### src/rtl/alu_seq.sv
// Handshaked WIDTH-bit ALU: single-cycle arithmetic/logic ops plus a bit-serial shift-left.
// Optional accumulator operand source is enabled by defining ALU_SEQ_ACC_EN.
module alu_seq #(
  parameter int WIDTH = 8,
  localparam int SHW = $clog2(WIDTH)
) (
  input  logic             clk,
  input  logic             rst_n,
  input  logic             in_valid,
  output logic             in_ready,
  input  logic [WIDTH-1:0] in1,
  input  logic [WIDTH-1:0] in2,
  input  logic [2:0]       opcode,
  input  logic             use_acc,
  output logic             out_valid,
  input  logic             out_ready,
  output logic [WIDTH-1:0] out,
  output logic [3:0]       flags,
  output logic             busy
);

  localparam int MSB = WIDTH - 1;
  localparam logic [WIDTH-1:0] MIN_NEG = {1'b1, {(WIDTH-1){1'b0}}};

  typedef enum logic {IDLE, SHIFT} state_t;

  state_t           state_q, state_d;
  logic [WIDTH-1:0] work_q;
  logic [SHW-1:0]   count_q;
  logic [SHW-1:0]   k;
  logic [WIDTH-1:0] a_op;
  logic             accept;
  logic             load_out;
  logic             start_shift;
  logic [WIDTH-1:0] res_out;
  logic             c_out, v_out;
  logic [WIDTH:0]   sum;
  logic [WIDTH-1:0] alu_res;
  logic             alu_c, alu_v;

  // Both channels transfer on a rising edge where valid && ready; a producer
  // holds its payload stable while valid is high and ready is low.
  assign in_ready = (state_q == IDLE) && (!out_valid || out_ready);
  assign accept   = in_valid && in_ready;
  assign busy     = (state_q == SHIFT);
  assign k        = in2[SHW-1:0];

`ifdef ALU_SEQ_ACC_EN
  logic [WIDTH-1:0] acc_q;
  assign a_op = use_acc ? acc_q : in1;
`else
  logic unused_use_acc;
  assign unused_use_acc = use_acc;
  assign a_op = in1;
`endif

  always_comb begin
    sum     = '0;
    alu_res = '0;
    alu_c   = 1'b0;
    alu_v   = 1'b0;
    case (opcode)
      3'b000: begin
        sum     = {1'b0, a_op} + {1'b0, in2};
        alu_res = sum[MSB:0];
        alu_c   = sum[WIDTH];
        alu_v   = (a_op[MSB] == in2[MSB]) && (alu_res[MSB] != a_op[MSB]);
      end
      3'b001: begin
        // Carry here means "no borrow".
        sum     = {1'b0, a_op} + {1'b0, ~in2} + (WIDTH+1)'(1);
        alu_res = sum[MSB:0];
        alu_c   = sum[WIDTH];
        alu_v   = (a_op[MSB] != in2[MSB]) && (alu_res[MSB] != a_op[MSB]);
      end
      3'b010: alu_res = a_op & in2;
      3'b011: alu_res = a_op | in2;
      3'b100: alu_res = ~a_op;
      3'b101: alu_res = a_op ^ in2;
      3'b110: begin
        alu_res = ~a_op + WIDTH'(1);
        alu_v   = (a_op == MIN_NEG);
      end
      3'b111: begin
        // The accept edge already performs the first shift step.
        if (k == '0) begin
          alu_res = a_op;
        end else begin
          alu_res = {a_op[MSB-1:0], 1'b0};
          alu_c   = a_op[MSB];
        end
      end
    endcase
  end

  always_comb begin
    state_d     = state_q;
    load_out    = 1'b0;
    start_shift = 1'b0;
    res_out     = alu_res;
    c_out       = alu_c;
    v_out       = alu_v;
    case (state_q)
      IDLE: begin
        if (accept) begin
          if (opcode == 3'b111 && k > SHW'(1)) begin
            state_d     = SHIFT;
            start_shift = 1'b1;
          end else begin
            load_out = 1'b1;
          end
        end
      end
      SHIFT: begin
        res_out = {work_q[MSB-1:0], 1'b0};
        c_out   = work_q[MSB];
        v_out   = 1'b0;
        if (count_q == SHW'(1)) begin
          state_d  = IDLE;
          load_out = 1'b1;
        end
      end
      default: state_d = IDLE;
    endcase
  end

  always_ff @(posedge clk or negedge rst_n) begin
    if (!rst_n) begin
      state_q <= IDLE;
      work_q  <= '0;
      count_q <= '0;
    end else begin
      state_q <= state_d;
      if (start_shift) begin
        work_q  <= {a_op[MSB-1:0], 1'b0};
        count_q <= k - SHW'(1);
      end else if (state_q == SHIFT) begin
        work_q  <= {work_q[MSB-1:0], 1'b0};
        count_q <= count_q - SHW'(1);
      end
    end
  end

  always_ff @(posedge clk or negedge rst_n) begin
    if (!rst_n) begin
      out       <= '0;
      flags     <= 4'b0000;
      out_valid <= 1'b0;
    end else if (load_out) begin
      out       <= res_out;
      flags     <= {res_out[MSB], (res_out == '0), v_out, c_out};
      out_valid <= 1'b1;
    end else if (out_valid && out_ready) begin
      out_valid <= 1'b0;
    end
  end

`ifdef ALU_SEQ_ACC_EN
  always_ff @(posedge clk or negedge rst_n) begin
    if (!rst_n) begin
      acc_q <= '0;
    end else if (load_out) begin
      acc_q <= res_out;
    end
  end
`endif

endmodule

### config.mk
export PLATFORM = asap7
export DESIGN_NAME = alu_seq
export DESIGN_NICKNAME = d
export VERILOG_FILES = /design/src/rtl/alu_seq.sv
export SDC_FILE = /design/constraint.sdc
export NUM_CORES = 1
export LEC_CHECK = 0
export ABC_AREA = 1
export BUFFER_PORTS_ARGS = -buffer_cell BUFx2_ASAP7_75t_R
export CAP_MARGIN = 10
export CORE_MARGIN = 1.2
export CORE_UTILIZATION = 36
export CORNER = BC
export CTS_CLUSTER_SIZE = 10
export DETAILED_ROUTE_END_ITERATION = 16
export GPL_TIMING_DRIVEN = 1
export PLACE_DENSITY = 0.54
export SYNTH_ARGS = -nofsm -noshare
export SYNTH_HDL_FRONTEND = slang
export SYNTH_SLANG_ARGS = --single-unit
export TNS_END_PERCENT = 100
### constraint.sdc
# times in ps, capacitances in fF
create_clock -name clk -period 300 [get_ports clk]
set_input_delay 15 -clock clk [delete_from_list [all_inputs] [get_ports clk]]
set_output_delay 15 -clock clk [all_outputs]
set_load 5 [all_outputs]
* After elaboration in Yosys (flattened, before gate mapping)
Index checks and enable logic that the tools add are counted.
** Word-level totals
- Logic and storage cells :: 68
- Output and inout bits :: 15
- Input bits :: 24
- Flip-flop bits (word level) :: 25
** Operators by class
- Reduce and logical (&&, ||, !) cells :: 13
- Bitwise gates (word level) :: 6
- Magnitude comparators :: 1
- Equal/unequal tests :: 13
- Mux-type cells :: 23
- $add $sub $neg :: 6
** Operator list (number)
- 8-bit one-hot mux with 8 select lines :: 1
- 8-bit two-way mux :: 4
- 8-bit by 8-bit adder with 9-bit output :: 2
- 8-bit NOT :: 2
- 3-bit equality test, second input constant :: 4
- 1-bit two-way mux :: 12
- 9-bit by 1-bit adder with 9-bit output, second input constant :: 1
- 8-bit by 1-bit adder with 8-bit output, second input constant :: 1
- 8-bit AND :: 1
- 8-bit equality test, second input constant :: 1
- 8-bit zero test :: 1
- 8-bit bitwise OR :: 1
- 8-bit bitwise XOR :: 1
- 3-bit by 1-bit equality test with 1-bit output, second input constant :: 2
- 3-bit by 2-bit equality test with 1-bit output, second input constant :: 2
- 1-bit logical AND :: 6
- 3-bit zero test :: 2
- 3-bit two-way mux :: 2
- 1-bit one-hot mux with 3 select lines :: 2
- 3-bit by 1-bit subtractor with 3-bit output, second input constant :: 2
- 1-bit one-hot mux with 2 select lines :: 2
- 2-bit nonzero test :: 2
- 3-bit by 1-bit greater-than comparator with 1-bit output, second input constant :: 1
- 1-bit != test :: 3
- 4 further kinds :: 4

* Longest topological paths before layout
Gate-level depths: netlist of the first run.
- Depth in word-level cells :: 7
- Gate-level depth with buffers :: 16
- Mapped depth without buffers :: 15

* Worst setup path after synthesis of the first run
No wires, ideal clock.
- Path type :: input port to flip-flop
- Start :: in in2[1]
- End :: reg flags[2]
- Path buffers :: 1
- Library setup time :: 6.3 ps
- Stages :: 16
- Slack :: 76.5 ps
- Arrival time :: 217.2 ps
- Required time :: 293.7 ps
- Path through :: BUFx6f -> NOR2x1 -> NOR2x1 -> AOI21x1 -> INVx1 -> FAx1 -> NOR2x1 -> NOR2x1 -> NAND3x1 -> NOR2x1 -> NAND2x1 -> AOI21x1 -> NAND3x1 -> NOR2x1 -> NAND3x1 -> OAI21x1
** Between the ends
- Longest elaborated chain between the ends :: 6
- Elaborated cells between the ends (all ways) :: 17
- Classes of those cells :: add/sub: 3; order compare: 1; mux: 6; bitwise: 4; reduce/logical: 3
** RTL lines
- start, declared :: RTL line 12 : input logic [WIDTH-1:0] in2,
- 8-bit NOT :: RTL line 71 : sum = {1'b0, a_op} + {1'b0, ~in2} + (WIDTH+1)'(1);
- 8-bit by 8-bit adder with 9-bit output :: RTL line 71
- 9-bit by 1-bit adder with 9-bit output :: RTL line 71
- 8-bit one-hot mux with 8 select lines :: RTL line 62 : case (opcode)
- 8-bit two-way mux :: RTL line 103 : case (state_q)
- 8-bit zero test :: RTL line 151 : flags <= {res_out[MSB], (res_out == '0), v_out, c_out};
- end signal, assigned :: RTL line 151
- end, declared :: RTL line 18 : output logic [3:0] flags,
Parallel ways exist; a longest one is shown, timed or not.
A chain may end at the register's enable or synchronous reset.

* Worst setup path in the final report of the first run
- Start :: reg out_valid
- End :: reg flags[2]
** Between the ends
- Longest elaborated chain between the ends :: 6
** RTL lines
- start, declared :: RTL line 15 : output logic out_valid,
- start signal, assigned :: RTL line 148 : out_valid <= 1'b0;
- start signal, assigned :: RTL line 152 : out_valid <= 1'b1;
- start signal, assigned :: RTL line 154 : out_valid <= 1'b0;
- 1-bit zero test :: RTL line 43 : assign in_ready = (state_q == IDLE) && (!out_valid || out_ready);
- 1-bit logical OR :: RTL line 43
- 1-bit logical AND :: RTL line 43
- 1-bit logical AND :: RTL line 44 : assign accept = in_valid && in_ready;
- 1-bit two-way mux :: RTL line 105 : if (accept) begin
- 1-bit one-hot mux with 2 select lines :: RTL line 103
Every way passes these cells.

==> results of run 1 <==
[through the flow]
step / total power [W] / cells
2_1_floorplan: 0.000624 / 443
3_5_place_dp: 0.000695 / 549
4_1_cts: 0.000778 / 557
5_1_grt: 0.000802 / 557
6_report: 0.000772 / 557
3_3_place_gp: 0.000693 / 549
[worst reg2reg max path, stage by stage, from the launching register on]
cell,delay [ps]
DFFASRHQNx1,51
OA21x2,22
AND2x4,20
NAND2x2,15
OAI21x1,31
OAI21x1,17
NOR2x1,13
NAND3x1,16
NOR2x1,12
NAND3x1,12
OAI21x1,9
[flip-flops by register name (all words and copies together) (netlist names)]
register / flops
count_q: 3
flags: 3
work_q: 7
out: 8
busy: 1
out_valid: 1
[per-layer routing]
| layer | GRT usage (%) | wire length (um) |
|---|---|---|
| M2 | 14.6 | 428 |
| M3 | 12.9 | 483 |
| M4 | 0.895 | 50 |
| M5 | 1.34 | 23 |
| M6 | 0 | 0 |
| M7 | 0 | 0 |
[report_power, final]
part	internal, W	switching [W]
clock	0.0000466	0.0000371
combinational	0.000182	0.000300
sequential	0.000177	0.0000294
total	0.000405	0.000366
[cells by family (layout without fill, tap and decap cells)]
| family | after synthesis | after routing | share of synthesized area (%) |
|---|---|---|---|
| fa+ha+maj | 5 | 5 | 1.81 |
| other cells | 1 | 23 | 0.0904 |
| flops | 23 | 23 | 18.0 |
| compound gates | 108 | 108 | 24.1 |
| xor+xnor | 10 | 10 | 3.41 |
| buf+inv | 87 | 117 | 11.9 |
| simple gates | 187 | 187 | 40.6 |
[worst paths after layout]
check	from	to	slack (ps)	cells after the start
worst max register to register	out_valid	flags[2]	79	10
worst min-delay path	out_ready	out_valid	2	4
min in group asynchronous	rst_n	out[6]	5	3
worst min register to register	flags[0]	flags[0]	40	1
worst max-delay path	out_valid	flags[2]	79	10
max in group asynchronous	rst_n	work_q[4]	275	3
[repair_timing]
item / in CTS / in global routing
setup buffers: 0 / 0
hold endpoints to repair: 24 / 0
hold buffers: 4 / 0
[final cells by class]
class | count | area, um^2
inverters | 69 | 3.43
tie cells | 23 | 1.01
fillers | 715 | 77.2
flip-flops and latches | 23 | 8.72
multi-input cells | 310 | 33.8
well taps | 84 | 2.45
repair buffers | 44 | 3.25
clock buffers | 4 | 0.539
[synth_stat cells, types with 4 or more instances]
cell	number	area, um^2
AND2x2	8	0.700
AND3x1	6	0.525
AND3x4	4	0.816
AO21x1	33	2.89
AO32x1	7	0.816
AOI21x1	22	2.57
AOI22x1	4	0.583
BUFx6f	11	1.60
DFFASRHQNx1	23	8.72
INVx1	52	2.27
INVx2	11	0.642
NAND2x1	57	4.99
NAND2x2	11	1.60
NAND3x1	8	1.28
NOR2x1	68	5.95
NOR2x2	8	1.17
NOR3x1	7	1.12
OA21x2	12	1.22
OAI21x1	22	2.57
XOR2x2	4	0.642
==> out/summary.txt, run 1 <==
Post-Syn Instances: 421
die width: 14.0 um
half-perimeter wire length after placement: 847 um
ratio of cells with drive above 1 in the final layout: 26.8%
Setup CP Type: register to register
Detailed Routing Iterations Pass 1: 3
Avg WL per Cell: 1.77 um
total I/O pin count: 39
CTS tree: done
H-tree Lvls: 1
final WL: 986 um
vias in the first global route: 3226
Worst path top cell family by delay: simple AND/OR/NAND/NOR gates
clk_skew: 2.72 ps
post-layout util: 40.8%
Seq/Total Area, Yosys: 18.0%
# rows: 42
Mapped Area: 48.4 um^2
via count: 3385
slowest stage delay, CP: 51 ps
nets: 501
min Tclk post-route: 221 ps
Final period util: 73.7%
Slew headroom: 75.3%
Reg clk slew, reported paths: 20 ps
crit path capture type: register
Design Area, Final: 53.2 um^2
vias per std cell: 6.08
slowest cell on the critical path: DFFASRHQNx1
Buf/Inv on CP: 0
initial core utilization: 37.1%
fmax: 4.52 GHz
Static Leak: 30.5 nW
Crit path top cell by count: OAI21x1
worst hold margin: 1.82 ps
Main synth FF type: DFFASRHQNx1
critical path fanouts, max: 10
count of final hold-check violations: 0
Ys Warns: 1
worst skew pair latency: 40 ps
#FFs+latches synth: 23
Root Buffer Master: BUFx4
commonest non-fill, non-tap cells in the layout: NOR2x1 (68), NAND2x1 (57), INVx1 (52), BUFx2 (41), AO21x1 (33)
FFs w/ async S/R, synth: 100%
height of the chip: 14.0 um
first-pass GRT wire length: 1570 um
Mean Syn Cell Area: 0.115 um^2
run status: finished, final reports clean
synth unique cells: 41
maxcap violations: 0
Slew Viols, Final: 0
core area: 130 um^2
most common cell after layout, fill and taps aside: NOR2x1
IO Port Bufs: 37
grt ovf: 0
clock buffer depth: 2
Setup WS pre-CTS: 38.3 ps
worst-path cell chain: OA21x2, AND2x4, NAND2x2, OAI21x1, OAI21x1, NOR2x1, NAND3x1, NOR2x1, NAND3x1, OAI21x1
post-detailed-route count of antenna-violating nets: 0
setup violators final: 0
Worst Path Required: 336 ps
Num CTS Buffers: 3
worst setup margin: 78.8 ps
initial DRC count: 67
crit path DAT: 257 ps
dpl cell area: 52.4 um^2
RSZ-0062 raised after global routing: false
IR drop worst, VDD: 0.00392 V
Antenna Cells: 0
Worst setup SP type: register
post-cts resize count: 0
drt drc: 0
die area: 196 um^2
pwr dens: 14500 nW/um^2
GPL Wtd Cong: 0.534
Sum Neg Setup Slack: 0 ps
P&R area growth vs syn: 10.0%
largest net degree at the start of global routing: 24
Hold WC Path Type: input port to register
GRT Overall Usage: 6.17%
measured slew at the worst slew-check pin: 79.0 ps
clk sinks: 23
Power figures use the tool's default switching activity.
==> inputs of run 2 (changes only) <==
clock period = 210 ps   (was 300 ps; I/O delays follow)
==> run 2 against run 1 <==
Non-clock buffer count is 57 higher. Sequential cell count stayed put. Power is 47% higher. Routed wire length is 5.9% higher. First-iteration DRC count is 28% lower. Final area is 9.5% higher. The run now ends with hold timing unresolved. Highest routed layer unchanged. Sequential share of layout area is 1.4 points lower. Critical path depth stayed put. Clock-buffer cell count stayed put. Cell count is 10% higher. Largest power group unchanged.
==> out/summary.txt, run 2 (synthesized netlist as in run 1, its figures left out) <==
P&R area growth vs syn: 20.5%
CTS tree: done
nets: 558
vias in the first global route: 3567
Crit path top cell by count: OAI21x1
clk sinks: 23
Routed M3 length: 527 um
via count: 3665
H-tree Lvls: 1
Final period util: 95.4%
worst skew pair latency: 39 ps
clock buffer depth: 2
grt ovf: 0
ratio of cells with drive above 1 in the final layout: 35.3%
Antenna Cells: 0
count of final hold-check violations: 2
# rows: 42
RSZ-0062 raised after global routing: false
die area: 196 um^2
Slew headroom: 74.9%
Root Buffer Master: BUFx4
top flop regs: out (8), work_q (7)
pwr dens: 19400 nW/um^2
Avg WL per Cell: 1.70 um
maxcap violations: 0
crit path DAT: 236 ps
initial DRC count: 48
Design Area, Final: 58.3 um^2
Static Leak: 34.9 nW
initial core utilization: 37.1%
vias per std cell: 5.97
min Tclk post-route: 200 ps
reg2reg path depth: 10
largest net degree at the start of global routing: 24
total I/O pin count: 39
run status: finished, violations left
critical path fanouts, max: 9
slowest stage delay, CP: 50 ps
Worst setup SP type: register
Sum Neg Setup Slack: 0 ps
post-detailed-route count of antenna-violating nets: 0
Biggest register: out
half-perimeter wire length after placement: 923 um
dpl cell area: 57.5 um^2
fmax: 4.99 GHz
GRT Overall Usage: 6.71%
first-pass GRT wire length: 1720 um
Worst Path Required: 246 ps
height of the chip: 14.0 um
Hold WC Path Type: input port to async pin
final WL: 1040 um
worst hold margin: -1.33 ps
core area: 130 um^2
drt drc: 0
GPL Wtd Cong: 0.554
failing checks: hold timing
R2R Path Start: out_valid
commonest non-fill, non-tap cells in the layout: NOR2x1 (66), NAND2x1 (57), BUFx3 (57), INVx1 (51), BUFx2 (43)
Setup CP Type: register to register
M4 WL post-DR: 60 um
measured slew at the worst slew-check pin: 80.5 ps
most common cell after layout, fill and taps aside: NOR2x1
max reg flops: 8
IO Port Bufs: 37
slowest cell on the critical path: DFFASRHQNx1
setup violators final: 0
RR Endpoint: flags[2]
Worst path top cell family by delay: simple AND/OR/NAND/NOR gates
IR drop worst, VDD: 0.00642 V
Slew Viols, Final: 0
crit path capture type: register
WL M2: 438 um
clk_skew: 1.43 ps
die width: 14.0 um
Buf/Inv on CP: 0
reg2reg setup slack: 10 ps
Reg clk slew, reported paths: 19 ps
Num CTS Buffers: 3
Detailed Routing Iterations Pass 1: 4
worst-path cell chain: OA21x2, AND2x4, NAND2x2, OAI21x1, OAI21x1, NOR2x1, NAND3x1, NOR2x1, NAND3x1, OAI21x1
## run 2: metrics by stage
step,hold slack [ps],util (%),setup slack (ps),instances,total power (W)
after floorplan,-6.40,-,-5.02,443,0.000895
after global placement,19.1,44.1,-18.2,605,0.00104
after detailed placement,19.3,44.1,-22.2,605,0.00105
after CTS,1.74,44.7,8.34,614,0.00114
after global routing,2.18,44.7,1.62,614,0.00118
final,-1.33,44.7,9.73,614,0.00113
## run 2: report_power, final
part           internal, W  total [W]  switching [W]  leakage (nW)
combinational     0.000304   0.000746       0.000442          32.0
sequential        0.000253   0.000295      0.0000426          2.56
clock            0.0000406  0.0000897      0.0000492         0.272
## run 2: tightest hold or removal path, cell delays in order
cell,delay (ps)
BUFx2,10
BUFx2,11
BUFx2,33
## run 2: layer usage
metal	up-vias	part of all wire, %	track usage [%]
M7	-	0	0
M6	0	0	0
M5	0	1.8	1.21
M4	15	5.7	0.956
M3	132	50	14.3
M2	1996	42	15.8
M1	1522	-	-
## run 2: cell type report
cell class / instances / area (um^2)
clock buffers: 4 / 0.379
tie cells: 23 / 1.01
multi-input cells: 310 / 33.9
inverters: 69 / 3.44
flip-flops and latches: 23 / 8.72
fillers: 754 / 72.2
well taps: 84 / 2.45
repair buffers: 101 / 8.34
## run 2: worst max-delay path by stage
| stage | startpoint | slack (ps) | end | cells after the start |
|---|---|---|---|---|
| 4_1_cts | out_valid | 8 | flags[2] | 10 |
| 2_1_floorplan | in2[2] | -5 | flags[2] | 15 |
| 3_5_place_dp | in2[1] | -22 | flags[2] | 16 |
| 3_3_place_gp | in2[1] | -18 | flags[2] | 16 |
| 5_1_grt | out_valid | 2 | flags[2] | 10 |
| 6_report | out_valid | 10 | flags[2] | 10 |
## run 2: repair_timing
| action | 4_1_cts | 5_1_grt |
|---|---|---|
| resized for setup | 1 | 0 |
| hold buffers | 5 | 0 |
| setup buffers | 0 | 0 |
| setup endpoints to repair | 1 | 0 |
| hold endpoints to repair | 24 | 0 |
==> inputs of run 3 (changes only) <==
BUFFER_PORTS_ARGS = default   (was -buffer_cell BUFx2_ASAP7_75t_R)
DONT_BUFFER_PORTS = 1   (was default)
PLACE_DENSITY = 0.52   (was 0.54)
REMOVE_ABC_BUFFERS = 1   (was default)
==> run 3 against run 2 <==
The run now ends clean. Routed wire length fell by 4.0%. Clock power is 0.9% higher. Maximum frequency grew 3.2%. Combinational power down 11%. Via count is 7.0% lower. Final area fell by 8.5%. Register-to-register slack improved by 6 ps. Critical path type unchanged. Utilization down 3.8 points.
==> out/summary.txt, run 3 (synthesized netlist as in run 1, its figures left out) <==
pwr dens: 19700 nW/um^2
worst-path cell chain: OA21x2, AND2x4, AND2x2, BUFx3, NAND2x1, AO32x1, BUFx2
measured slew at the worst slew-check pin: 73.0 ps
crit path DAT: 222 ps
Pwr Total: 0.00105 W
grt ovf: 0
Worst Path Required: 238 ps
Hold Crit Start: in2[0]
max reg flops: 8
slowest cell on the critical path: DFFASRHQNx1
Reg clk slew, reported paths: 19 ps
Hold WC Path Type: input port to register
Worst setup SP type: register
Static Leak: 30.8 nW
P&R area growth vs syn: 10.2%
Detailed Routing Iterations Pass 1: 3
RR Endpoint: work_q[5]
crit path capture type: register
post-detailed-route count of antenna-violating nets: 0
total I/O pin count: 39
Routed M3 length: 465 um
Biggest register: out
run status: finished, final reports clean
clk sinks: 23
count of final hold-check violations: 0
GPL Wtd Cong: 0.548
Worst Hold Path EP: count_q[0]
Slew Viols, Final: 0
vias per std cell: 6.11
most common cell after layout, fill and taps aside: NOR2x1
first-pass GRT wire length: 1600 um
M4 WL post-DR: 66 um
# rows: 42
final WL: 1000 um
Antenna Cells: 0
reg2reg path depth: 7
half-perimeter wire length after placement: 837 um
Num CTS Buffers: 3
clock buffer depth: 2
nets: 502
WL M2: 439 um
worst setup margin: 16.0 ps
Setup WS pre-CTS: -2.91 ps
core area: 130 um^2
initial core utilization: 37.1%
clk_skew: 2.54 ps
min Tclk post-route: 194 ps
H-tree Lvls: 1
critical path fanouts, max: 9
drt drc: 0
ratio of cells with drive above 1 in the final layout: 27.2%
height of the chip: 14.0 um
slowest stage delay, CP: 50 ps
top flop regs: out (8), work_q (7)
die width: 14.0 um
Sum Neg Setup Slack: 0 ps
largest net degree at the start of global routing: 24
maxcap violations: 0
reg2reg setup slack: 16 ps
Final period util: 92.4%
Avg WL per Cell: 1.80 um
via count: 3407
setup violators final: 0
GRT Overall Usage: 6.40%
Slew headroom: 77.2%
CTS tree: done
Setup CP Type: register to register
Root Buffer Master: BUFx4
worst skew pair latency: 41 ps
vias in the first global route: 3186
fmax: 5.15 GHz
initial DRC count: 17
IO Port Bufs: 0
die area: 196 um^2
WHS Path Cells: 4
R2R Path Start: out_valid
fillers: 685
commonest non-fill, non-tap cells in the layout: NOR2x1 (68), NAND2x1 (57), INVx1 (51), AO21x1 (33), BUFx2 (31)
RSZ-0062 raised after global routing: false
worst hold margin: 0.671 ps
IR drop worst, VDD: 0.00662 V
## run 3: cell type report
cell class	count	area (um^2)	share of cell area (%)
multi-input combinational	310	33.8	63.4
tap	84	2.45	4.59
sequential	23	8.72	16.4
tie	23	1.01	1.89
timing repair buffer	45	3.50	6.56
clock buffer	4	0.379	0.711
inverter	69	3.44	6.45
## run 3: routing by layer
metal,share of wire [%],track usage (%)
M3,46,12.6
M7,0,0
M4,6.6,1.36
M2,44,15.4
M6,0,0
M5,3.1,1.66
## run 3: what timing repair did
action | CTS | global route
hold buffers | 30 | 0
endpoints found under the hold margin | 37 | 0
endpoints found under the setup margin | 0 | 1
setup buffers | 0 | 0
resized for setup | 0 | 1
## run 3: worst max path at each step
stage | startpoint | endpoint | slack, ps | cells past startpoint
floorplan | busy | flags[2] | -65 | 10
global placement | in2[1] | flags[2] | -2 | 15
detailed placement | in2[1] | flags[2] | -3 | 15
CTS | busy | flags[2] | 0.1 | 8
global route | out_valid | flags[2] | 8 | 10
finish | out_valid | work_q[5] | 16 | 7
## run 3: power by group
part / total (W) / internal, W / switching [W]
clock: 0.0000905 / 0.0000406 / 0.0000499
sequential: 0.000295 / 0.000253 / 0.0000426
combinational: 0.000665 / 0.000261 / 0.000405
total: 0.00105 / 0.000554 / 0.000497
## run 3: critical path: cells and delay by family (launching register included)
family | cells | cell delay, ps
simple gates | 3 | 53
buf+inv | 2 | 36
compound gates | 2 | 40
flops | 1 | 50
## run 3: stage by stage
step / area [um^2] / utilization, % / cells
6_report: 53.3 / 40.9 / 558
5_1_grt: 53.3 / 40.9 / 558
4_1_cts: 53.3 / 40.9 / 558
3_5_place_dp: 50.7 / 38.9 / 524
3_3_place_gp: 50.7 / 38.9 / 524
2_1_floorplan: 47.0 / - / 425
